**src/rtl/hazard_pkg.sv**
```systemverilog
// Shared types for the dual-issue hazard unit: state encoding, issue-slot
// payload and the per-slot readiness rule.
package hazard_pkg;

  localparam int REG_W = 5;

  typedef enum logic [1:0] {
    RUN     = 2'd0,
    SECOND  = 2'd1,
    BR_WAIT = 2'd2
  } state_e;

  typedef struct packed {
    logic             branch;
    logic             format;
    logic [6:0]       opcode;
    logic [REG_W-1:0] rg;
    logic [15:0]      operand;
  } slot_t;

  // A slot may issue when all its sources are free and, if it writes, its dest is free.
  // Branches never write, so their dest pending bit is ignored.
  function automatic logic slot_ready(input logic en, input slot_t s,
                                      input logic pend_a, input logic pend_b,
                                      input logic pend_d);
    return en && !pend_a && (s.format || !pend_b) && (s.branch || !pend_d);
  endfunction

endpackage

```
**src/rtl/hazard_scoreboard.sv**
```systemverilog
// Register pending-write scoreboard. Up to two issues set bits per cycle and
// each writeback port clears one. A set wins over a clear of the same register,
// and register 0 never becomes pending.
// Build option: HAZARD_BYPASS_EN makes a same-cycle writeback hide the pending
// bit on the read ports (forwarding); otherwise reads see only the stored bits.
module hazard_scoreboard
  import hazard_pkg::*;
#(
  parameter int NUM_REGS = 32,
  parameter int WB_PORTS = 2
) (
  input  logic                      clock_i,
  input  logic                      reset_i,
  input  logic                      set_en_i1,
  input  logic [REG_W-1:0]          set_reg_i1,
  input  logic                      set_en_i2,
  input  logic [REG_W-1:0]          set_reg_i2,
  input  logic [WB_PORTS-1:0]       wb_valid_i,
  input  logic [REG_W*WB_PORTS-1:0] wb_reg_i,
  input  logic [REG_W-1:0]          rd_a_i1,
  input  logic [REG_W-1:0]          rd_b_i1,
  input  logic [REG_W-1:0]          rd_d_i1,
  input  logic [REG_W-1:0]          rd_a_i2,
  input  logic [REG_W-1:0]          rd_b_i2,
  input  logic [REG_W-1:0]          rd_d_i2,
  output logic                      pend_a_o1,
  output logic                      pend_b_o1,
  output logic                      pend_d_o1,
  output logic                      pend_a_o2,
  output logic                      pend_b_o2,
  output logic                      pend_d_o2
);

  logic [NUM_REGS-1:0] pending_q, pending_d;
  logic [NUM_REGS-1:0] clr_v, set_v, visible;

  // Decode writeback clears and issue sets into one-hot vectors.
  always_comb begin
    clr_v = '0;
    set_v = '0;
    for (int p = 0; p < WB_PORTS; p++) begin
      if (wb_valid_i[p]) clr_v[wb_reg_i[p*REG_W +: REG_W]] = 1'b1;
    end
    if (set_en_i1) set_v[set_reg_i1] = 1'b1;
    if (set_en_i2) set_v[set_reg_i2] = 1'b1;
    pending_d    = (pending_q & ~clr_v) | set_v;
    pending_d[0] = 1'b0;
  end

`ifdef HAZARD_BYPASS_EN
  assign visible = pending_q & ~clr_v;
`else
  assign visible = pending_q;
`endif

  assign pend_a_o1 = visible[rd_a_i1];
  assign pend_b_o1 = visible[rd_b_i1];
  assign pend_d_o1 = visible[rd_d_i1];
  assign pend_a_o2 = visible[rd_a_i2];
  assign pend_b_o2 = visible[rd_b_i2];
  assign pend_d_o2 = visible[rd_d_i2];

  // Pending-bit storage.
  always_ff @(posedge clock_i) begin
    if (reset_i) pending_q <= '0;
    else         pending_q <= pending_d;
  end

endmodule

```
**src/rtl/dual_issue_hazard_unit.sv**
```systemverilog
// Dual-issue hazard unit: checks the parser's instruction pair against the
// scoreboard and each other, issues 0/1/2 per cycle and stalls the parser.
// Build option: HAZARD_BYPASS_EN (see hazard_scoreboard) forwards same-cycle writebacks.
//
//  state   | meaning
//  RUN     | evaluate the pair held by the parser
//  SECOND  | slot 1 already issued, waiting to issue slot 2
//  BR_WAIT | branch issued, no issue until branchResolved_i;
//          | if slot 2 of that pair is still held, resume in SECOND
module dual_issue_hazard_unit
  import hazard_pkg::*;
#(
  parameter int NUM_REGS = 32,
  parameter int WB_PORTS = 2
) (
  input  logic                      clock_i,
  input  logic                      reset_i,
  input  logic                      flushBack_i,
  input  logic                      enable_i1,
  input  logic                      enable_i2,
  input  logic                      isBranch_i1,
  input  logic                      isBranch_i2,
  input  logic                      format_i1,
  input  logic                      format_i2,
  input  logic [6:0]                opcode_i1,
  input  logic [6:0]                opcode_i2,
  input  logic [4:0]                reg_i1,
  input  logic [4:0]                reg_i2,
  input  logic [15:0]               operand_i1,
  input  logic [15:0]               operand_i2,
  input  logic [WB_PORTS-1:0]       wbValid_i,
  input  logic [5*WB_PORTS-1:0]     wbReg_i,
  input  logic                      branchResolved_i,
  output logic                      stall_o,
  output logic                      issue_o1,
  output logic                      issue_o2,
  output logic                      isBranch_o1,
  output logic                      isBranch_o2,
  output logic                      format_o1,
  output logic                      format_o2,
  output logic [6:0]                opcode_o1,
  output logic [6:0]                opcode_o2,
  output logic [4:0]                reg_o1,
  output logic [4:0]                reg_o2,
  output logic [15:0]               operand_o1,
  output logic [15:0]               operand_o2
);

  state_e state_q, state_d;
  logic   held2_q, held2_d;
  logic   iss1, iss2;
  logic   issue1_q, issue2_q;
  slot_t  s1, s2, pay1_q, pay2_q;
  logic   pa1, pb1, pd1, pa2, pb2, pd2;
  logic   ready1, ready2, dep;

  assign s1 = '{branch: isBranch_i1, format: format_i1, opcode: opcode_i1, rg: reg_i1, operand: operand_i1};
  assign s2 = '{branch: isBranch_i2, format: format_i2, opcode: opcode_i2, rg: reg_i2, operand: operand_i2};

  // The reg field is both dest and src A, so the A and D reads use the same index.
  hazard_scoreboard #(.NUM_REGS(NUM_REGS), .WB_PORTS(WB_PORTS)) u_sb (
    .clock_i    (clock_i),
    .reset_i    (reset_i),
    .set_en_i1  (iss1 && !isBranch_i1),
    .set_reg_i1 (reg_i1),
    .set_en_i2  (iss2 && !isBranch_i2),
    .set_reg_i2 (reg_i2),
    .wb_valid_i (wbValid_i),
    .wb_reg_i   (wbReg_i),
    .rd_a_i1    (reg_i1),
    .rd_b_i1    (operand_i1[4:0]),
    .rd_d_i1    (reg_i1),
    .rd_a_i2    (reg_i2),
    .rd_b_i2    (operand_i2[4:0]),
    .rd_d_i2    (reg_i2),
    .pend_a_o1  (pa1),
    .pend_b_o1  (pb1),
    .pend_d_o1  (pd1),
    .pend_a_o2  (pa2),
    .pend_b_o2  (pb2),
    .pend_d_o2  (pd2)
  );

  assign ready1 = slot_ready(enable_i1, s1, pa1, pb1, pd1);
  assign ready2 = slot_ready(enable_i2, s2, pa2, pb2, pd2);

  // r0 is never written, so touching it creates no pair dependency.
  assign dep = isBranch_i1 ||
               ((reg_i1 != 5'd0) &&
                ((reg_i2 == reg_i1) || (!format_i2 && (operand_i2[4:0] == reg_i1))));

  // Issue decision, stall and next state.
  always_comb begin
    state_d = state_q;
    held2_d = held2_q;
    iss1    = 1'b0;
    iss2    = 1'b0;
    stall_o = 1'b0;
    if (flushBack_i) begin
      state_d = RUN;
      held2_d = 1'b0;
    end else begin
      case (state_q)
        RUN: begin
          if (enable_i1) begin
            if (ready1) begin
              iss1 = 1'b1;
              if (enable_i2 && ready2 && !dep) begin
                iss2    = 1'b1;
                state_d = isBranch_i2 ? BR_WAIT : RUN;
              end else if (enable_i2) begin
                stall_o = 1'b1;
                if (isBranch_i1) begin
                  state_d = BR_WAIT;
                  held2_d = 1'b1;
                end else begin
                  state_d = SECOND;
                end
              end else begin
                state_d = isBranch_i1 ? BR_WAIT : RUN;
              end
            end else begin
              stall_o = 1'b1;
            end
          end else if (enable_i2) begin
            if (ready2) begin
              iss2    = 1'b1;
              state_d = isBranch_i2 ? BR_WAIT : RUN;
            end else begin
              stall_o = 1'b1;
            end
          end
        end
        SECOND: begin
          if (!enable_i2) begin
            state_d = RUN;
          end else if (ready2) begin
            iss2    = 1'b1;
            state_d = isBranch_i2 ? BR_WAIT : RUN;
          end else begin
            stall_o = 1'b1;
          end
        end
        BR_WAIT: begin
          stall_o = enable_i1 || enable_i2;
          if (branchResolved_i) begin
            state_d = held2_q ? SECOND : RUN;
            held2_d = 1'b0;
          end
        end
        default: state_d = RUN;
      endcase
    end
  end

  // State, issue strobes and payload registers.
  always_ff @(posedge clock_i) begin
    if (reset_i) begin
      state_q  <= RUN;
      held2_q  <= 1'b0;
      issue1_q <= 1'b0;
      issue2_q <= 1'b0;
      pay1_q   <= '0;
      pay2_q   <= '0;
    end else begin
      state_q  <= state_d;
      held2_q  <= held2_d;
      issue1_q <= iss1;
      issue2_q <= iss2;
      pay1_q   <= iss1 ? s1 : '0;
      pay2_q   <= iss2 ? s2 : '0;
    end
  end

  assign issue_o1    = issue1_q;
  assign issue_o2    = issue2_q;
  assign isBranch_o1 = pay1_q.branch;
  assign isBranch_o2 = pay2_q.branch;
  assign format_o1   = pay1_q.format;
  assign format_o2   = pay2_q.format;
  assign opcode_o1   = pay1_q.opcode;
  assign opcode_o2   = pay2_q.opcode;
  assign reg_o1      = pay1_q.rg;
  assign reg_o2      = pay2_q.rg;
  assign operand_o1  = pay1_q.operand;
  assign operand_o2  = pay2_q.operand;

endmodule

```
**config.mk**
```make
export PLATFORM = ihp-sg13g2
export DESIGN_NAME = dual_issue_hazard_unit
export DESIGN_NICKNAME = d
export VERILOG_FILES = /design/src/rtl/hazard_pkg.sv /design/src/rtl/hazard_scoreboard.sv /design/src/rtl/dual_issue_hazard_unit.sv
export SDC_FILE = /design/constraint.sdc
export NUM_CORES = 1
export LEC_CHECK = 0
export ABC_AREA = 1
export BUFFER_PORTS_ARGS = -buffer_cell sg13g2_buf_1
export CORE_MARGIN = 20
export CORE_UTILIZATION = 50
export CTS_CLUSTER_DIAMETER = 50
export DETAILED_ROUTE_END_ITERATION = 10
export PLACE_DENSITY = 0.83
export SLEW_MARGIN = 15
export SYNTH_ARGS = -nofsm -noshare
export SYNTH_HDL_FRONTEND = slang
export SYNTH_SLANG_ARGS = --single-unit
```
**constraint.sdc**
```tcl
create_clock -name clock_i -period 4.3 [get_ports clock_i]
set_input_delay 0.86 -clock clock_i [delete_from_list [all_inputs] [get_ports clock_i]]
set_output_delay 0.86 -clock clock_i [all_outputs]
set_load 0.01 [all_outputs]
```
**ihp-sg13g2_excerpts/config.mk**
```make
# Excerpt of ihp-sg13g2/config.mk
# A value set with ?= is a default, which the design's own settings replace.
export DONT_USE_CELLS += \
sg13g2_lgcp_1 \
sg13g2_sighold \
sg13g2_slgcp_1 \
sg13g2_dfrbp_2
export CORE_MARGIN ?= 17.5
export PLACE_DENSITY ?= 0.65
export MIN_ROUTING_LAYER    ?= Metal2
export MAX_ROUTING_LAYER    ?= Metal5
```
**ihp-sg13g2_excerpts/tech.lef**
```lef
# Excerpt of ihp-sg13g2/lef/sg13g2_tech.lef
LAYER Metal2
  TYPE ROUTING ;
  DIRECTION VERTICAL ;
  PITCH 0.48 ;
  WIDTH 0.20 ;
END Metal2
LAYER Metal3
  TYPE ROUTING ;
  DIRECTION HORIZONTAL ;
  PITCH 0.42 ;
  WIDTH 0.20 ;
END Metal3
LAYER Metal4
  TYPE ROUTING ;
  DIRECTION VERTICAL ;
  PITCH 0.48 ;
  WIDTH 0.20 ;
END Metal4
LAYER Metal5
  TYPE ROUTING ;
  DIRECTION HORIZONTAL ;
  PITCH 0.42 ;
  WIDTH 0.20 ;
END Metal5
# Excerpt of ihp-sg13g2/lef/sg13g2_stdcell.lef
SITE CoreSite
  CLASS CORE ;
  SIZE 0.48 BY 3.78 ;
END CoreSite
```
**ihp-sg13g2_excerpts/setRC.tcl**
```tcl
# Excerpt of ihp-sg13g2/setRC.tcl
# kohm/um and pF/um, for estimates until the routed wires are extracted.
set_layer_rc -layer Metal2 -resistance 2.53519E-03 -capacitance 1.69121E-04
set_layer_rc -layer Metal3 -resistance 1.54329E-03 -capacitance 1.82832E-04
set_layer_rc -layer Metal4 -resistance 6.31424E-04 -capacitance 1.66454E-04
set_layer_rc -layer Metal5 -resistance 6.84051E-04 -capacitance 8.57431E-05
set_wire_rc -signal -resistance 2.07259E-03 -capacitance 1.73072E-04
set_wire_rc -clock -resistance 2.48603E-03 -capacitance 1.44812E-04
```
**ihp-sg13g2_excerpts/cells.lib**
```liberty
/* Excerpt of the cell library that the flow read, with its values unchanged. Cells: for some kinds
   of gate, the type with the most total area after synthesis (run 1). Some cells of the worst setup
   path after synthesis (run 1) are included. Delay tables are given for some arcs of that path.
   Other cells, attributes and tables are omitted. */
/* ihp-sg13g2/lib/sg13g2_stdcell_typ_1p20V_25C.lib */
library (sg13g2_stdcell_typ_1p20V_25C) {
  delay_model : table_lookup;
  capacitive_load_unit (1,pf);
  leakage_power_unit : "1pW";
  time_unit : "1ns";
  voltage_unit : "1V";
  nom_temperature : 25;
  nom_voltage : 1.2;
  operating_conditions (sg13g2_stdcell_typ_1p20V_25C) {
    process : 1;
    temperature : 25;
    voltage : 1.2;
  }
  lu_table_template (TIMING_DELAY_7x7ds1) {
    variable_1 : input_net_transition;
    variable_2 : total_output_net_capacitance;
  }
  cell (sg13g2_a21oi_1) {
    area : 9.072;
    cell_leakage_power : 114.477;
    pin (Y) {
      direction : "output";
      function : "!((A1*A2)+B1)";
    }
    pin (A1) {
      direction : "input";
      capacitance : 0.00301392;
      rise_capacitance : 0.00298592;
      fall_capacitance : 0.00304192;
    }
    pin (A2) {
      direction : "input";
      capacitance : 0.00304949;
      rise_capacitance : 0.00309582;
      fall_capacitance : 0.00300316;
    }
    pin (B1) {
      direction : "input";
      capacitance : 0.00287829;
      rise_capacitance : 0.0029488;
      fall_capacitance : 0.00280779;
    }
  }
  cell (sg13g2_buf_8) {
    area : 23.5872;
    pin (X) {
      direction : "output";
      function : "A";
      timing () {
        related_pin : "A";
        timing_sense : positive_unate;
        timing_type : combinational;
        cell_fall (TIMING_DELAY_7x7ds1) {
          index_1 ("0.0186, 0.0966, 0.174, 0.3294, 0.6408, 1.263, 2.5074");
          index_2 ("0.001, 0.1872, 0.312, 0.5184, 0.864, 1.44, 2.4");
          values ( \
            "0.0630408, 0.128584, 0.164302, 0.222447, 0.319423, 0.480942, 0.749679", \
            "0.100198, 0.166951, 0.202729, 0.260967, 0.357986, 0.519298, 0.787991", \
            "0.124937, 0.193854, 0.229647, 0.287936, 0.384826, 0.546217, 0.814808", \
            "0.160674, 0.234479, 0.270332, 0.328381, 0.425315, 0.58644, 0.855168", \
            "0.209615, 0.292884, 0.329405, 0.386781, 0.483137, 0.643491, 0.912004", \
            "0.270826, 0.368124, 0.405768, 0.465241, 0.5607, 0.720198, 0.98756", \
            "0.347584, 0.465706, 0.509064, 0.569767, 0.666411, 0.82741, 1.09411" \
          );
        }
      }
    }
    pin (A) {
      direction : "input";
      capacitance : 0.00856578;
      rise_capacitance : 0.00870885;
      fall_capacitance : 0.00842272;
    }
  }
  cell (sg13g2_dfrbpq_1) {
    area : 48.9888;
    cell_leakage_power : 510.516;
    pin (Q) {
      direction : "output";
      function : "IQ";
    }
    pin (CLK) {
      direction : "input";
      capacitance : 0.00276968;
      rise_capacitance : 0.00296935;
      fall_capacitance : 0.00253673;
    }
    pin (D) {
      direction : "input";
      capacitance : 0.00141962;
      rise_capacitance : 0.00140953;
      fall_capacitance : 0.00142972;
    }
    pin (RESET_B) {
      direction : "input";
      capacitance : 0.00508666;
      rise_capacitance : 0.00509659;
      fall_capacitance : 0.00507838;
    }
    ff (IQ,IQN) {
      clear : "RESET_B'";
      clocked_on : "CLK";
      next_state : "D";
    }
  }
  cell (sg13g2_inv_1) {
    area : 5.4432;
    cell_leakage_power : 63.0032;
    pin (Y) {
      direction : "output";
      function : "!(A)";
    }
    pin (A) {
      direction : "input";
      capacitance : 0.00286745;
      rise_capacitance : 0.0029192;
      fall_capacitance : 0.00281571;
    }
  }
  cell (sg13g2_inv_8) {
    area : 18.144;
    pin (Y) {
      direction : "output";
      function : "!(A)";
      timing () {
        related_pin : "A";
        timing_sense : negative_unate;
        timing_type : combinational;
        cell_fall (TIMING_DELAY_7x7ds1) {
          index_1 ("0.0186, 0.0966, 0.174, 0.3294, 0.6408, 1.263, 2.5074");
          index_2 ("0.001, 0.1872, 0.312, 0.5184, 0.864, 1.44, 2.4");
          values ( \
            "0.0159371, 0.0723144, 0.107146, 0.164706, 0.26106, 0.421597, 0.689141", \
            "0.0310848, 0.117886, 0.155919, 0.214725, 0.311194, 0.471667, 0.73927", \
            "0.0387197, 0.151832, 0.196554, 0.260868, 0.359994, 0.520693, 0.788143", \
            "0.0482215, 0.202612, 0.260273, 0.338249, 0.449549, 0.617043, 0.885419", \
            "0.0610033, 0.277622, 0.355669, 0.458757, 0.597622, 0.791836, 1.07819", \
            "0.0778976, 0.381385, 0.493128, 0.634615, 0.822966, 1.07065, 1.41234", \
            "0.0993741, 0.516814, 0.678424, 0.88408, 1.14375, 1.48657, 1.93235" \
          );
        }
      }
    }
    pin (A) {
      direction : "input";
      capacitance : 0.0224507;
      rise_capacitance : 0.0228521;
      fall_capacitance : 0.0220493;
    }
  }
  cell (sg13g2_nand3_1) {
    area : 9.072;
    cell_leakage_power : 87.1848;
    pin (Y) {
      direction : "output";
      function : "!(A*B*C)";
    }
    pin (A) {
      direction : "input";
      capacitance : 0.00287977;
      rise_capacitance : 0.00291574;
      fall_capacitance : 0.0028438;
    }
    pin (B) {
      direction : "input";
      capacitance : 0.00300949;
      rise_capacitance : 0.00311491;
      fall_capacitance : 0.00290407;
    }
    pin (C) {
      direction : "input";
      capacitance : 0.00297917;
      rise_capacitance : 0.00310025;
      fall_capacitance : 0.00285809;
    }
  }
  cell (sg13g2_nor2b_2) {
    area : 12.7008;
    pin (Y) {
      direction : "output";
      function : "!(A+!B_N)";
      timing () {
        related_pin : "A";
        timing_sense : negative_unate;
        timing_type : combinational;
        cell_rise (TIMING_DELAY_7x7ds1) {
          index_1 ("0.0186, 0.0966, 0.174, 0.3294, 0.6408, 1.263, 2.5074");
          index_2 ("0.001, 0.0468, 0.078, 0.1296, 0.216, 0.36, 0.6");
          values ( \
            "0.0307219, 0.166918, 0.257092, 0.405377, 0.653767, 1.06762, 1.75655", \
            "0.0513053, 0.202243, 0.292557, 0.441398, 0.690123, 1.10406, 1.79484", \
            "0.0617032, 0.235822, 0.327424, 0.476224, 0.724669, 1.13937, 1.82792", \
            "0.0761514, 0.293664, 0.394833, 0.548381, 0.797729, 1.21153, 1.90119", \
            "0.0947806, 0.380969, 0.505954, 0.681406, 0.944173, 1.36145, 2.05083", \
            "0.118572, 0.500238, 0.662401, 0.883606, 1.19224, 1.64553, 2.34493", \
            "0.148311, 0.654464, 0.874507, 1.16672, 1.56439, 2.11179, 2.89584" \
          );
        }
      }
    }
    pin (A) {
      direction : "input";
      capacitance : 0.00567165;
      rise_capacitance : 0.00582798;
      fall_capacitance : 0.00551533;
    }
    pin (B_N) {
      direction : "input";
      capacitance : 0.00268047;
      rise_capacitance : 0.00272502;
      fall_capacitance : 0.00263592;
    }
  }
  cell (sg13g2_nor3_1) {
    area : 9.072;
    cell_leakage_power : 95.0841;
    pin (Y) {
      direction : "output";
      function : "!(A+B+C)";
    }
    pin (A) {
      direction : "input";
      capacitance : 0.00301098;
      rise_capacitance : 0.00297013;
      fall_capacitance : 0.00305182;
    }
    pin (B) {
      direction : "input";
      capacitance : 0.00302226;
      rise_capacitance : 0.00301265;
      fall_capacitance : 0.00303188;
    }
    pin (C) {
      direction : "input";
      capacitance : 0.00289876;
      rise_capacitance : 0.00297618;
      fall_capacitance : 0.00282134;
    }
  }
}
```
# == Word-level counts from Yosys, hierarchy flattened ==
# Cells that the tools add are included.
# classes
bitwise_logic,7
n_eq_ne,12
n_mux,59
reduce_logical,39
magnitude_cmp,10
# ops
op,count
$mux 32,4
$or 32x32->32,3
$lt 5x6->1 const B,6
$and 32x32->32,1
$mux 1,32
$not 32->32,1
$mux 2,11
$bmux 1 s5,4
$demux 1 s5,4
$ge 5x1->1 const B,4
$logic_and 1x1->1,16
$ne 2x2->1 const B,6
$eq 5x5->1,2
$logic_not 1->1,8
$logic_or 1x1->1,7
$reduce_and 7->1,1
$ne 3x3->1 const B,2
$pmux 2 s3,1
$reduce_or 2->1,3
$reduce_bool 5->1,1
$pmux 1 s2,2
$pmux 1 s3,1
$reduce_and 3->1,1
$eq 2x1->1 const B,1
other kinds (4),5
# totals
input_bits,78
word_cells,143
out_inout_bits,63
reg_bits,97

# == Depth between registers and ports, before layout ==
# Gate-level depths: netlist (run 1).
# depth
word_depth,16
ltp_mapped,20
mapped_depth_nobuf,17

# == Hierarchy ==
# A second synthesis (run 1) with hierarchy kept.
# unflattened
hier_cells,1036
area_unflattened_um2,13317.3
# modules_own_cells
module,n_inst,cells_per_inst,seq_area_each_um2,area_per_inst_um2
hazard_scoreboard,1,807,1518.7,8561.7
dual_issue_hazard_unit,1,229,3184.3,4755.5

# == Worst setup path after synthesis (run 1) ==
# Ideal clock, no wire load.
# synth_path
kind,input-to-output
startpoint,input reg_i2[1]
endpoint,output stall_o
arrival_time_ns,1.871
stages,16
path_slack_ns,1.569
t_required_ns,3.440
n_path_buf,2
cell_sequence,buf_8 -> nand2_2 -> buf_8 -> inv_8 -> nand2_2 -> nand2_1 -> nor2_2 -> nor2_1 -> nor2_2 -> nand3_1 -> nor2b_2 -> nand3_1 -> nor2_2 -> nor2_1 -> o21ai_1 -> a21oi_1
# synth_between
elab_chain_len,13
elab_cells_between_ends,21
cone_classes,1 x eq/ne; 9 x mux; 11 x reduce/logical
# synth_lines
item,line,rtl
start: declaration,dual_issue_hazard_unit.sv:28,"input logic [4:0] reg_i2,"
$bmux 1 s5,"hazard_scoreboard.sv:59, hazard_scoreboard.sv:61",
$mux 1 (not written as such),"hazard_scoreboard.sv:59, hazard_scoreboard.sv:61",
$logic_not 1->1,hazard_pkg.sv:26,return en && !pend_a && (s.format || !pend_b) && (s.branch || !pend_d);
$logic_and 1x1->1 (3 in a row),hazard_pkg.sv:26,
$logic_and 1x1->1 (2 in a row),dual_issue_hazard_unit.sv:108,if (enable_i2 && ready2 && !dep) begin
$mux 1,dual_issue_hazard_unit.sv:108,
$mux 1,dual_issue_hazard_unit.sv:106,if (ready1) begin
$mux 1,dual_issue_hazard_unit.sv:105,if (enable_i1) begin
$pmux 1 s3 *,dual_issue_hazard_unit.sv:103,case (state_q)
$mux 1 *,dual_issue_hazard_unit.sv:99,if (flushBack_i) begin
end: declaration,dual_issue_hazard_unit.sv:34,"output logic stall_o,"
# Mark *: on every way between the ends. The rest lies on a longest branch, timed or not. The select of a mux whose other input is x is not followed.

# == Worst setup path in the final report (run 1) ==
# layout_path
startpoint,input operand_i2[2]
endpoint,output stall_o
# layout_between
elab_chain_len,13
elab_cells_between_ends,21
cone_classes,1 x eq/ne; 9 x mux; 11 x reduce/logical
# layout_lines
item,line,rtl
start: declaration,dual_issue_hazard_unit.sv:30,"input logic [15:0] operand_i2,"
$bmux 1 s5,hazard_scoreboard.sv:60,assign pend_b_o2 = visible[rd_b_i2];
$mux 1 (not written as such),hazard_scoreboard.sv:60,
$logic_not 1->1,hazard_pkg.sv:26,
$logic_or 1x1->1,hazard_pkg.sv:26,
$logic_and 1x1->1 (2 in a row),hazard_pkg.sv:26,
$logic_and 1x1->1 (2 in a row),dual_issue_hazard_unit.sv:108,
$mux 1,dual_issue_hazard_unit.sv:108,
$mux 1,dual_issue_hazard_unit.sv:106,
$mux 1,dual_issue_hazard_unit.sv:105,
$pmux 1 s3 *,dual_issue_hazard_unit.sv:103,
$mux 1 *,dual_issue_hazard_unit.sv:99,
# Marked as above.

# == Cells and area after synthesis (run 1), for the excerpt's cell types ==
# synth_cells_by_type
cell_type,count,area_um2
dfrbpq_1,96,4702.9
nand3_1,103,934.4
nor3_1,74,671.3
a21oi_1,66,598.8
inv_1,72,391.9
buf_8,9,212.3
nor2b_2,2,25.4
inv_8,1,18.1
other types (22),423,3731.4
total,846,11286.6

# == Slew, load and delay along the worst setup path after synthesis (run 1) ==
# Ideal clock, no wire load.
# synth_path_start
kind,input-to-output
port_arrival_ns,0.8600
# synth_arcs
cell_type,pins,edge_in_out,input_slew_ns,output_load_pF,cell_delay_ns
buf_8,A -> X,fall -> fall,0.0000,0.0366,0.0666
nand2_2,B -> Y,fall -> rise,0.0286,0.0087,0.0392
buf_8,A -> X,rise -> rise,0.0328,0.0499,0.0819
inv_8,A -> Y,rise -> fall,0.0386,0.0221,0.0271
nand2_2,A -> Y,fall -> rise,0.0182,0.0029,0.0231
nand2_1,A -> Y,rise -> fall,0.0262,0.0058,0.0531
nor2_2,A -> Y,fall -> rise,0.0465,0.0030,0.0539
nor2_1,B -> Y,rise -> fall,0.0375,0.0055,0.0386
nor2_2,B -> Y,fall -> rise,0.0376,0.0031,0.0428
nand3_1,B -> Y,rise -> fall,0.0347,0.0055,0.0863
nor2b_2,A -> Y,fall -> rise,0.0718,0.0153,0.0904
nand3_1,B -> Y,rise -> fall,0.0880,0.0083,0.1230
nor2_2,B -> Y,fall -> rise,0.0994,0.0059,0.0700
nor2_1,B -> Y,rise -> fall,0.0568,0.0032,0.0385
o21ai_1,A2 -> Y,fall -> rise,0.0250,0.0030,0.0749
a21oi_1,A1 -> Y,rise -> fall,0.0721,0.0100,0.1011
# synth_path_end
arrival_time_ns,1.8707
t_required_ns,3.4400
path_slack_ns,1.5693

==> results.sh, run 1 <==
export IMPL_cts_tree="built"
export IMPL_min_path_type="reg -> reg"
export IMPL_stdcell_area_um2=13400
export IMPL_whs_path_depth=2
export IMPL_netlist_instances=846
export IMPL_grt_pass1_wl_um=42700
export IMPL_r2r_start="u_sb.pending_q[11]"
export IMPL_yosysMostFrequentCell="nand2_1"
export IMPL_die_width_um=190
export IMPL_fmax_mhz=303
export IMPL_routed_wl_um=28700
export IMPL_cpPeakStageDelay_ps=200
export IMPL_p_switching_w=0.000398
export IMPL_min_to="held2_q"
export IMPL_track_usage_pct=10.4
export IMPL_firstDrtPassIters=5
export IMPL_setup_viol=0
export IMPL_htreeDepth=4
export IMPL_ys_seq_area_share_pct=41.7
export IMPL_cts_sinks=96
export IMPL_grt_pass1_vias=6064
export IMPL_p_comb_share_pct=8.1
export IMPL_antenna_found_initial=0
export IMPL_io_buffers=140
export IMPL_power_density_nw_per_um2=168
export IMPL_r2r_setup_slack_ps=2180
export IMPL_area_growth_pct=18.5
export IMPL_hold_slack_ps=290
export IMPL_synth_distinct_cells=30
export IMPL_ys_seq_elements=96
export IMPL_synth_ff_type="dfrbpq_1"
export IMPL_avgRoutedWirePerCell_um=26.4
export IMPL_synthTopCellsByArea="dfrbpq_1 (42%), nand3_1 (8.3%), nand2_1 (7.8%)"
export IMPL_worstPathArrival_ps=2440
export IMPL_root_buffer="buf_8"
export IMPL_die_area_um2=36200
export IMPL_drt_vias_per_instance=6.01
export IMPL_antenna_cells=0
export IMPL_yosys_top_cells_count="nand2_1 (121), nand3_1 (103), dfrbpq_1 (96)"
export IMPL_drive_gt1_share_pct=4.96
export IMPL_ctsLongestPathBuffers=2
export IMPL_hold_viol_final=0
export IMPL_power_w=0.00224
export IMPL_seqPwrFrac_pct=55.2
export IMPL_vdd_ir_drop_max_uv=17400
export IMPL_path_class="in -> out"
export IMPL_violations="max-fanout violations"
export IMPL_yosysTopAreaCellShare_pct=41.7
export IMPL_yosysWarnings=1
export IMPL_die_height_um=190
export IMPL_cts_hold_buffers_added=0
export IMPL_clk_pin_slew_worst_paths_ps=30
export IMPL_slowest_stage="buf_1"
export IMPL_finalSetupTns_ps=0
export IMPL_clock_latency_ps=300
export IMPL_grt_start_max_net_pins=17
export IMPL_switching_share_pct=17.8
export IMPL_gp_congestion=0.636
export IMPL_path_max_fanout=8
export IMPL_ios=141
export IMPL_rr_endpoint="u_sb.pending_q[14]"
export IMPL_p_leak_nw=595
export IMPL_synth_area_um2=11300
export IMPL_critPathLaunchType="input port"
export IMPL_cts_resized=0
export IMPL_initial_core_util_pct=51.1
export IMPL_slew_headroom_pct=74.2
export IMPL_crit_top_cell="nand2_1"
export IMPL_fin_crit_sh_pct=76.8
export IMPL_cap_violations=0
export IMPL_p_int_w=0.00184
export IMPL_cp_data_required_time_ps=3440
export IMPL_fanout_violations=1
export IMPL_cts_buffers=17
export IMPL_drtAntennaViolNets=0
export IMPL_drc=0
export IMPL_avgSynthCellArea_um2=13.3
export IMPL_rows=39
export IMPL_fin_crit_ps=3300
export IMPL_slew_violations=0
export IMPL_min_from="held2_q"
export IMPL_hpwl_um=23100
export IMPL_crit_family="simple AND/OR/NAND/NOR gates"
export IMPL_yosysTopAreaCell="dfrbpq_1"
export IMPL_tightest_slew_ps=647
export IMPL_final_nets=1169
export IMPL_p_clk_share_pct=36.7
export IMPL_crit_buf_inv=4
export IMPL_postCtsSetupBuffers=0
export IMPL_core_area_um2=22100
export IMPL_rsz0062_at_grt="no"
export IMPL_placed_area_um2=12600
export IMPL_end_kind="output pin"
export IMPL_fin_skew_ps=10.6
export IMPL_reg2regPathDepth=17
export IMPL_overflow=0
export IMPL_run_status="complete, but fails checks"
export IMPL_critical_path_cell_chain="buf_1, buf_1, buf_1, nand2_1, nand3_1, nand2_1, nand2_1, nand2_1, nand2_1, nor2_1, nor2b_1, nand2_1, nand2_2, nand4_1, and2_1, a21oi_1, buf_1"
export IMPL_drtIter0Drc=618
export IMPL_num_vias=6546
export IMPL_nWellTaps=0
metrics by stage:
stage / instances / utilization, % / setup WS (ps)
2_1_floorplan: 941 / - / 1570
3_3_place_gp: 1072 / 57.2 / 1100
3_5_place_dp: 1072 / 57.2 / 1040
4_1_cts: 1089 / 60.6 / 1040
5_1_grt: 1089 / 60.6 / 862
6_report: 1089 / 60.6 / 996
worst min-delay path: stages (launching register included):
cell,delay [ps]
dfrbpq_1,180
a21oi_1,50
nor3_1,30
routing by layer:
metal / GRT usage [%] / wire, µm
Metal5: 0.135 / 204
Metal3: 15.9 / 12500
Metal2: 26.5 / 13700
Metal4: 0.445 / 2390
cells in the final DEF, fill, tap and decap left out, types with 2 or more instances in the layout:
cell type	n
buf_1	185
a21oi_1	66
a22oi_1	21
and2_1	22
nand4_1	4
a221oi_1	16
xor2_1	3
nor2_1	88
nand2_2	10
nor2b_1	42
dfrbpq_1	96
nor2b_2	2
tiehi	96
buf_16	16
nor3_1	74
nand3_1	103
nor2_2	12
nand2b_1	2
inv_4	5
inv_2	6
nand2_1	121
o21ai_1	22
inv_1	72
registers in the layout (all words and copies together) (netlist names), 2 cells and up:
| name | cells |
|---|---|
| reg_o1 | 5 |
| state_q | 2 |
| operand_o2 | 16 |
| operand_o1 | 16 |
| opcode_o1 | 7 |
| reg_o2 | 5 |
| opcode_o2 | 7 |
| u_sb.pending_q | 31 |
how the worst max path moves through the flow:
stage | start | end | slack, ps | depth (start not counted)
final | operand_i2[2] | stall_o | 1000 | 17
after global routing | operand_i2[2] | stall_o | 860 | 17
after CTS | operand_i2[2] | stall_o | 1040 | 17
after detailed placement | operand_i2[2] | stall_o | 1040 | 17
after global placement | operand_i2[2] | stall_o | 1100 | 17
after floorplan | reg_i2[1] | stall_o | 1570 | 16
kinds of logic after synthesis:
family	Yosys count	synth area share (%)
other	1	0.0643
buffers and inverters	138	10.7
flip-flops	96	41.7
AO/OA/AOI/OAI	125	11.1
AND/OR/NAND/NOR	482	35.9
XOR/XNOR	4	0.514
final cells by class:
cell class | instances | area [µm²]
Inverter | 84 | 508
Sequential cell | 96 | 4700
Clock buffer | 17 | 749
Fill cell | 1235 | 8700
Timing Repair Buffer | 185 | 1340
Tie cell | 96 | 697
Multi-Input combinational cell | 611 | 5370
power groups by stage:
| stage | Clock [W] | Sequential [W] | Combinational (W) |
|---|---|---|---|
| 6_report | 0.000823 | 0.00124 | 0.000182 |
| 5_1_grt | 0.000864 | 0.00124 | 0.000202 |
| 4_1_cts | 0.000836 | 0.00124 | 0.000178 |
| 3_5_place_dp | 0 | 0.00125 | 0.000176 |
| 3_3_place_gp | 0 | 0.00125 | 0.000174 |
| 2_1_floorplan | 0 | 0.00125 | 0.000125 |
(Power assumes the default switching activity.)
==> run 2: changes to the inputs <==
==> constraint.sdc (replaced) <==
create_clock -name clock_i -period 3.2 [get_ports clock_i]
set_input_delay 0.64 -clock clock_i [delete_from_list [all_inputs] [get_ports clock_i]]
set_output_delay 0.64 -clock clock_i [all_outputs]
set_load 0.01 [all_outputs]
==> results.sh, run 2 (synthesis gave the netlist of run 1 again) <==
export IMPL_die_width_um=190
export IMPL_end_kind="output pin"
export IMPL_r2r_start="u_sb.pending_q[10]"
export IMPL_power_w=0.00301
export IMPL_die_area_um2=36200
export IMPL_hpwl_um=23300
export IMPL_seqPwrFrac_pct=55.1
export IMPL_fin_crit_ps=2840
export IMPL_grt_pass1_wl_um=42900
export IMPL_r2r_setup_slack_ps=1240
export IMPL_min_from="held2_q"
export IMPL_path_max_fanout=8
export IMPL_post_route_util_pct=60.6
export IMPL_avgRoutedWirePerCell_um=26.2
export IMPL_whs_path_depth=2
export IMPL_largest_reg_flops=31
export IMPL_wl_metal2_um=14100
export IMPL_cap_violations=0
export IMPL_finalSetupTns_ps=0
export IMPL_layout_common_cells="buf_1 (183), nand2_1 (121), nand3_1 (103)"
export IMPL_num_vias=6388
export IMPL_fanout_violations=1
export IMPL_switching_share_pct=17.8
export IMPL_drt_vias_per_instance=5.87
export IMPL_final_common_cell="buf_1"
export IMPL_nFillCells=1250
export IMPL_fin_crit_sh_pct=88.9
export IMPL_violations="max-fanout violations"
export IMPL_cts_buffers=17
export IMPL_pre_cts_slack_ps=388
export IMPL_drive_gt1_share_pct=5.06
export IMPL_rows=39
export IMPL_hold_viol_final=0
export IMPL_cts_tree="built"
export IMPL_cts_resized=0
export IMPL_drc=0
export IMPL_wl_metal4_um=2130
export IMPL_nWellTaps=0
export IMPL_die_height_um=190
export IMPL_firstDrtPassIters=5
export IMPL_antenna_found_initial=0
export IMPL_drtIter0Drc=442
export IMPL_cts_hold_buffers_added=0
export IMPL_multiInputGateArea_um2=5370
export IMPL_final_nets=1168
export IMPL_ios=141
export IMPL_dp_cells=1071
export IMPL_p_leak_nw=595
export IMPL_vdd_ir_drop_max_uv=5070
export IMPL_min_to="held2_q"
export IMPL_drtAntennaViolNets=0
export IMPL_clock_latency_ps=300
export IMPL_p_comb_share_pct=8.1
export IMPL_fin_skew_ps=16.0
export IMPL_clk_pin_slew_worst_paths_ps=30
export IMPL_p_switching_w=0.000535
export IMPL_tightest_slew_ps=633
export IMPL_io_buffers=140
export IMPL_grt_pass1_vias=6119
export IMPL_root_buffer="buf_8"
export IMPL_p_int_w=0.00248
export IMPL_track_usage_pct=10.4
export IMPL_p_clk_share_pct=36.7
export IMPL_rsz0062_at_grt="no"
export IMPL_initial_core_util_pct=51.1
export IMPL_slew_headroom_pct=74.7
export IMPL_htreeDepth=4
export IMPL_power_density_nw_per_um2=225
export IMPL_largest_register="u_sb.pending_q"
export IMPL_reg2regPathDepth=17
export IMPL_slew_violations=0
export IMPL_gp_congestion=0.626
export IMPL_grt_start_max_net_pins=17
export IMPL_worstPathArrival_ps=2200
export IMPL_highest_layer="Metal5"
export IMPL_run_status="complete, but fails checks"
export IMPL_antenna_cells=0
export IMPL_critPathLaunchType="input port"
export IMPL_postCtsSetupBuffers=0
export IMPL_ctsLongestPathBuffers=2
export IMPL_fin_cells=1088
export IMPL_setup_viol=0
export IMPL_routed_wl_um=28500
export IMPL_path_class="in -> out"
export IMPL_cts_sinks=96
export IMPL_rr_endpoint="u_sb.pending_q[14]"
export IMPL_area_growth_pct=18.4
export IMPL_seq_area_um2=4700
export IMPL_min_path_type="reg -> reg"
export IMPL_overflow=0
export IMPL_cp_data_required_time_ps=2560
export IMPL_core_area_um2=22100
export IMPL_finalWorstSetupSlack_ps=356
export IMPL_wl_metal3_um=12100
export IMPL_fmax_mhz=352
run 2: worst max-delay path by stage:
stage	startpoint	end	slack [ps]	cells after the start
2_1_floorplan	reg_i2[1]	stall_o	910	16
3_3_place_gp	operand_i2[2]	stall_o	440	17
3_5_place_dp	operand_i2[2]	stall_o	390	17
4_1_cts	operand_i2[2]	stall_o	390	17
5_1_grt	operand_i2[2]	stall_o	170	17
6_report	operand_i2[2]	stall_o	360	17
run 2: routing by layer:
layer	GRT usage, %	vias to the layer above
Metal3	15.7	344
Metal5	0.0967	-
Metal1	-	3263
Metal4	0.458	23
Metal2	26.7	2758
run 2: through the flow:
| stage | hold slack, ps | area, µm² |
|---|---|---|
| floorplan | 264 | 12000 |
| global placement | 275 | 12600 |
| detailed placement | 278 | 12600 |
| CTS | 285 | 13400 |
| global route | 321 | 13400 |
| finish | 289 | 13400 |
run 2: final cells by class:
cell class                      count  share of cell area, %
Sequential cell                    96                   35.2
Timing Repair Buffer              184                   10.0
Multi-Input combinational cell    611                   40.2
Inverter                           84                   3.80
Clock buffer                       17                   5.61
Tie cell                           96                   5.21
run 2: critical path, stage by stage:
cell     delay (ps)
buf_1           120
buf_1           170
buf_1           180
nand2_1          80
nand3_1          50
nand2_1          60
nand2_1          40
nand2_1          60
nand2_1          40
nor2_1           40
nor2b_1          60
nand2_1         160
nand2_2         100
nand4_1         130
and2_1          110
a21oi_1          70
buf_1           110
run 2: power groups by stage:
stage          clock network [W]  registers, W  logic [W]
6_report                 0.00111       0.00166   0.000245
3_5_place_dp                   0       0.00168   0.000238
5_1_grt                  0.00117       0.00166   0.000271
2_1_floorplan                  0       0.00168   0.000169
3_3_place_gp                   0       0.00168   0.000234
4_1_cts                  0.00112       0.00166   0.000239
==> run 3: changes to the inputs <==
--- a/config.mk
+++ b/config.mk
@@ -12,6 +12,7 @@
 export CTS_CLUSTER_DIAMETER = 50
 export DETAILED_ROUTE_END_ITERATION = 10
 export PLACE_DENSITY = 0.83
+export REMOVE_ABC_BUFFERS = 1
 export SLEW_MARGIN = 15
 export SYNTH_ARGS = -nofsm -noshare
 export SYNTH_HDL_FRONTEND = slang
==> constraint.sdc (replaced) <==
create_clock -name clock_i -period 3.52 [get_ports clock_i]
set_input_delay 0.704 -clock clock_i [delete_from_list [all_inputs] [get_ports clock_i]]
set_output_delay 0.704 -clock clock_i [all_outputs]
set_load 0.01 [all_outputs]
==> results.sh, run 3 (synthesis gave the netlist of run 1 again) <==
export IMPL_grt_pass1_vias=6174
export IMPL_hpwl_um=23500
export IMPL_setup_viol=0
export IMPL_cts_buffers=17
export IMPL_slew_headroom_pct=75.7
export IMPL_track_usage_pct=10.8
export IMPL_post_route_util_pct=60.6
export IMPL_crit_buf_inv=4
export IMPL_area_growth_pct=18.5
export IMPL_die_width_um=190
export IMPL_gp_congestion=0.572
export IMPL_slowest_stage="buf_1"
export IMPL_num_vias=6634
export IMPL_cts_hold_buffers_added=0
export IMPL_antenna_cells=0
export IMPL_grt_pass1_wl_um=43900
export IMPL_io_buffers=140
export IMPL_grt_start_max_net_pins=17
export IMPL_path_class="in -> out"
export IMPL_vdd_ir_drop_max_uv=5660
export IMPL_overflow=0
export IMPL_worstPathArrival_ps=2260
export IMPL_root_buffer="buf_8"
export IMPL_ios=141
export IMPL_tightest_slew_ps=610
export IMPL_min_path_type="reg -> reg"
export IMPL_critical_path_cell_chain="buf_1, buf_1, buf_1, nand2_1, nand3_1, nand2_1, nand2_1, nand2_1, nand2_1, nor2_1, nor2b_1, nand2_1, nand2_2, nand4_1, and2_1, a21oi_1, buf_1"
export IMPL_nWellTaps=0
export IMPL_layout_common_cells="buf_1 (185), nand2_1 (121), nand3_1 (103)"
export IMPL_fmax_mhz=337
export IMPL_critPathLaunchType="input port"
export IMPL_drive_gt1_share_pct=4.96
export IMPL_violations="max-fanout violations"
export IMPL_drc=0
export IMPL_finalSetupTns_ps=0
export IMPL_cts_tree="built"
export IMPL_antenna_found_initial=0
export IMPL_crit_family="simple AND/OR/NAND/NOR gates"
export IMPL_drt_vias_per_instance=6.09
export IMPL_path_max_fanout=8
export IMPL_cpPeakStageDelay_ps=190
export IMPL_slew_violations=0
export IMPL_fin_crit_sh_pct=84.3
export IMPL_routed_wl_um=29200
export IMPL_fin_skew_ps=12.9
export IMPL_ctsLongestPathBuffers=2
export IMPL_drtAntennaViolNets=0
export IMPL_fanout_violations=1
export IMPL_drtIter0Drc=619
export IMPL_avgRoutedWirePerCell_um=26.8
export IMPL_postCtsSetupBuffers=0
export IMPL_final_nets=1169
export IMPL_die_area_um2=36200
export IMPL_cp_data_required_time_ps=2820
export IMPL_initial_core_util_pct=51.1
export IMPL_cts_resized=0
export IMPL_clock_latency_ps=300
export IMPL_core_area_um2=22100
export IMPL_end_kind="output pin"
export IMPL_run_status="complete, but fails checks"
export IMPL_fin_crit_ps=2970
export IMPL_die_height_um=190
export IMPL_hold_viol_final=0
export IMPL_clk_pin_slew_worst_paths_ps=30
export IMPL_cap_violations=0
export IMPL_rsz0062_at_grt="no"
export IMPL_largest_register="u_sb.pending_q"
export IMPL_crit_top_cell="nand2_1"
export IMPL_largest_reg_flops=31
export IMPL_p_leak_nw=595
export IMPL_firstDrtPassIters=5
export IMPL_power_density_nw_per_um2=205
export IMPL_htreeDepth=4
export IMPL_rows=39
export IMPL_cts_sinks=96
export IMPL_final_common_cell="buf_1"
==> run 3: report_power, final <==
part | switching [W] | internal, W
clock | 0.000325 | 0.000680
sequential | 0.00000553 | 0.00150
combinational | 0.000158 | 0.0000672
total | 0.000488 | 0.00225
==> run 3: worst register-to-register path: cells and delay by family, from the launching register on <==
family	cells	stage delay [ps]
simple gates	12	1020
compound gates	1	100
flops	1	220
buf+inv	3	510
==> run 3: cell type report <==
cell class                 count  area (µm²)
fill                        1233        8700
multi-input combinational    611        5370
clock buffer                  17         749
sequential                    96        4700
inverter                      84         508
timing repair buffer         185        1340
tie                           96         697
==> run 3: metrics by stage <==
stage	setup slack, ps	std cells	total power (W)	cell area (µm²)	hold slack, ps
floorplan	1110	887	0.00164	11300	264
global placement	638	1072	0.00174	12600	278
detailed placement	594	1072	0.00174	12600	284
CTS	589	1089	0.00275	13400	291
global route	427	1089	0.00282	13400	300
finish	554	1089	0.00274	13400	292
==> run 3: worst paths after layout <==
path,from,cells after the start,end,slack (ps)
worst max-delay path,operand_i2[2],17,stall_o,550
worst min-delay path,held2_q,2,held2_q,290
worst max register to register,u_sb.pending_q[13],16,u_sb.pending_q[6],1530
worst min register to register,held2_q,2,held2_q,290
==> run 3: routing by layer <==
layer / vias up / global-route usage, % / wire length, µm
Metal3: 426 / 17.1 / 13300
Metal5: - / 0 / 97
Metal2: 2928 / 26.3 / 13300
Metal4: 10 / 0.965 / 2560
Metal1: 3270 / - / -
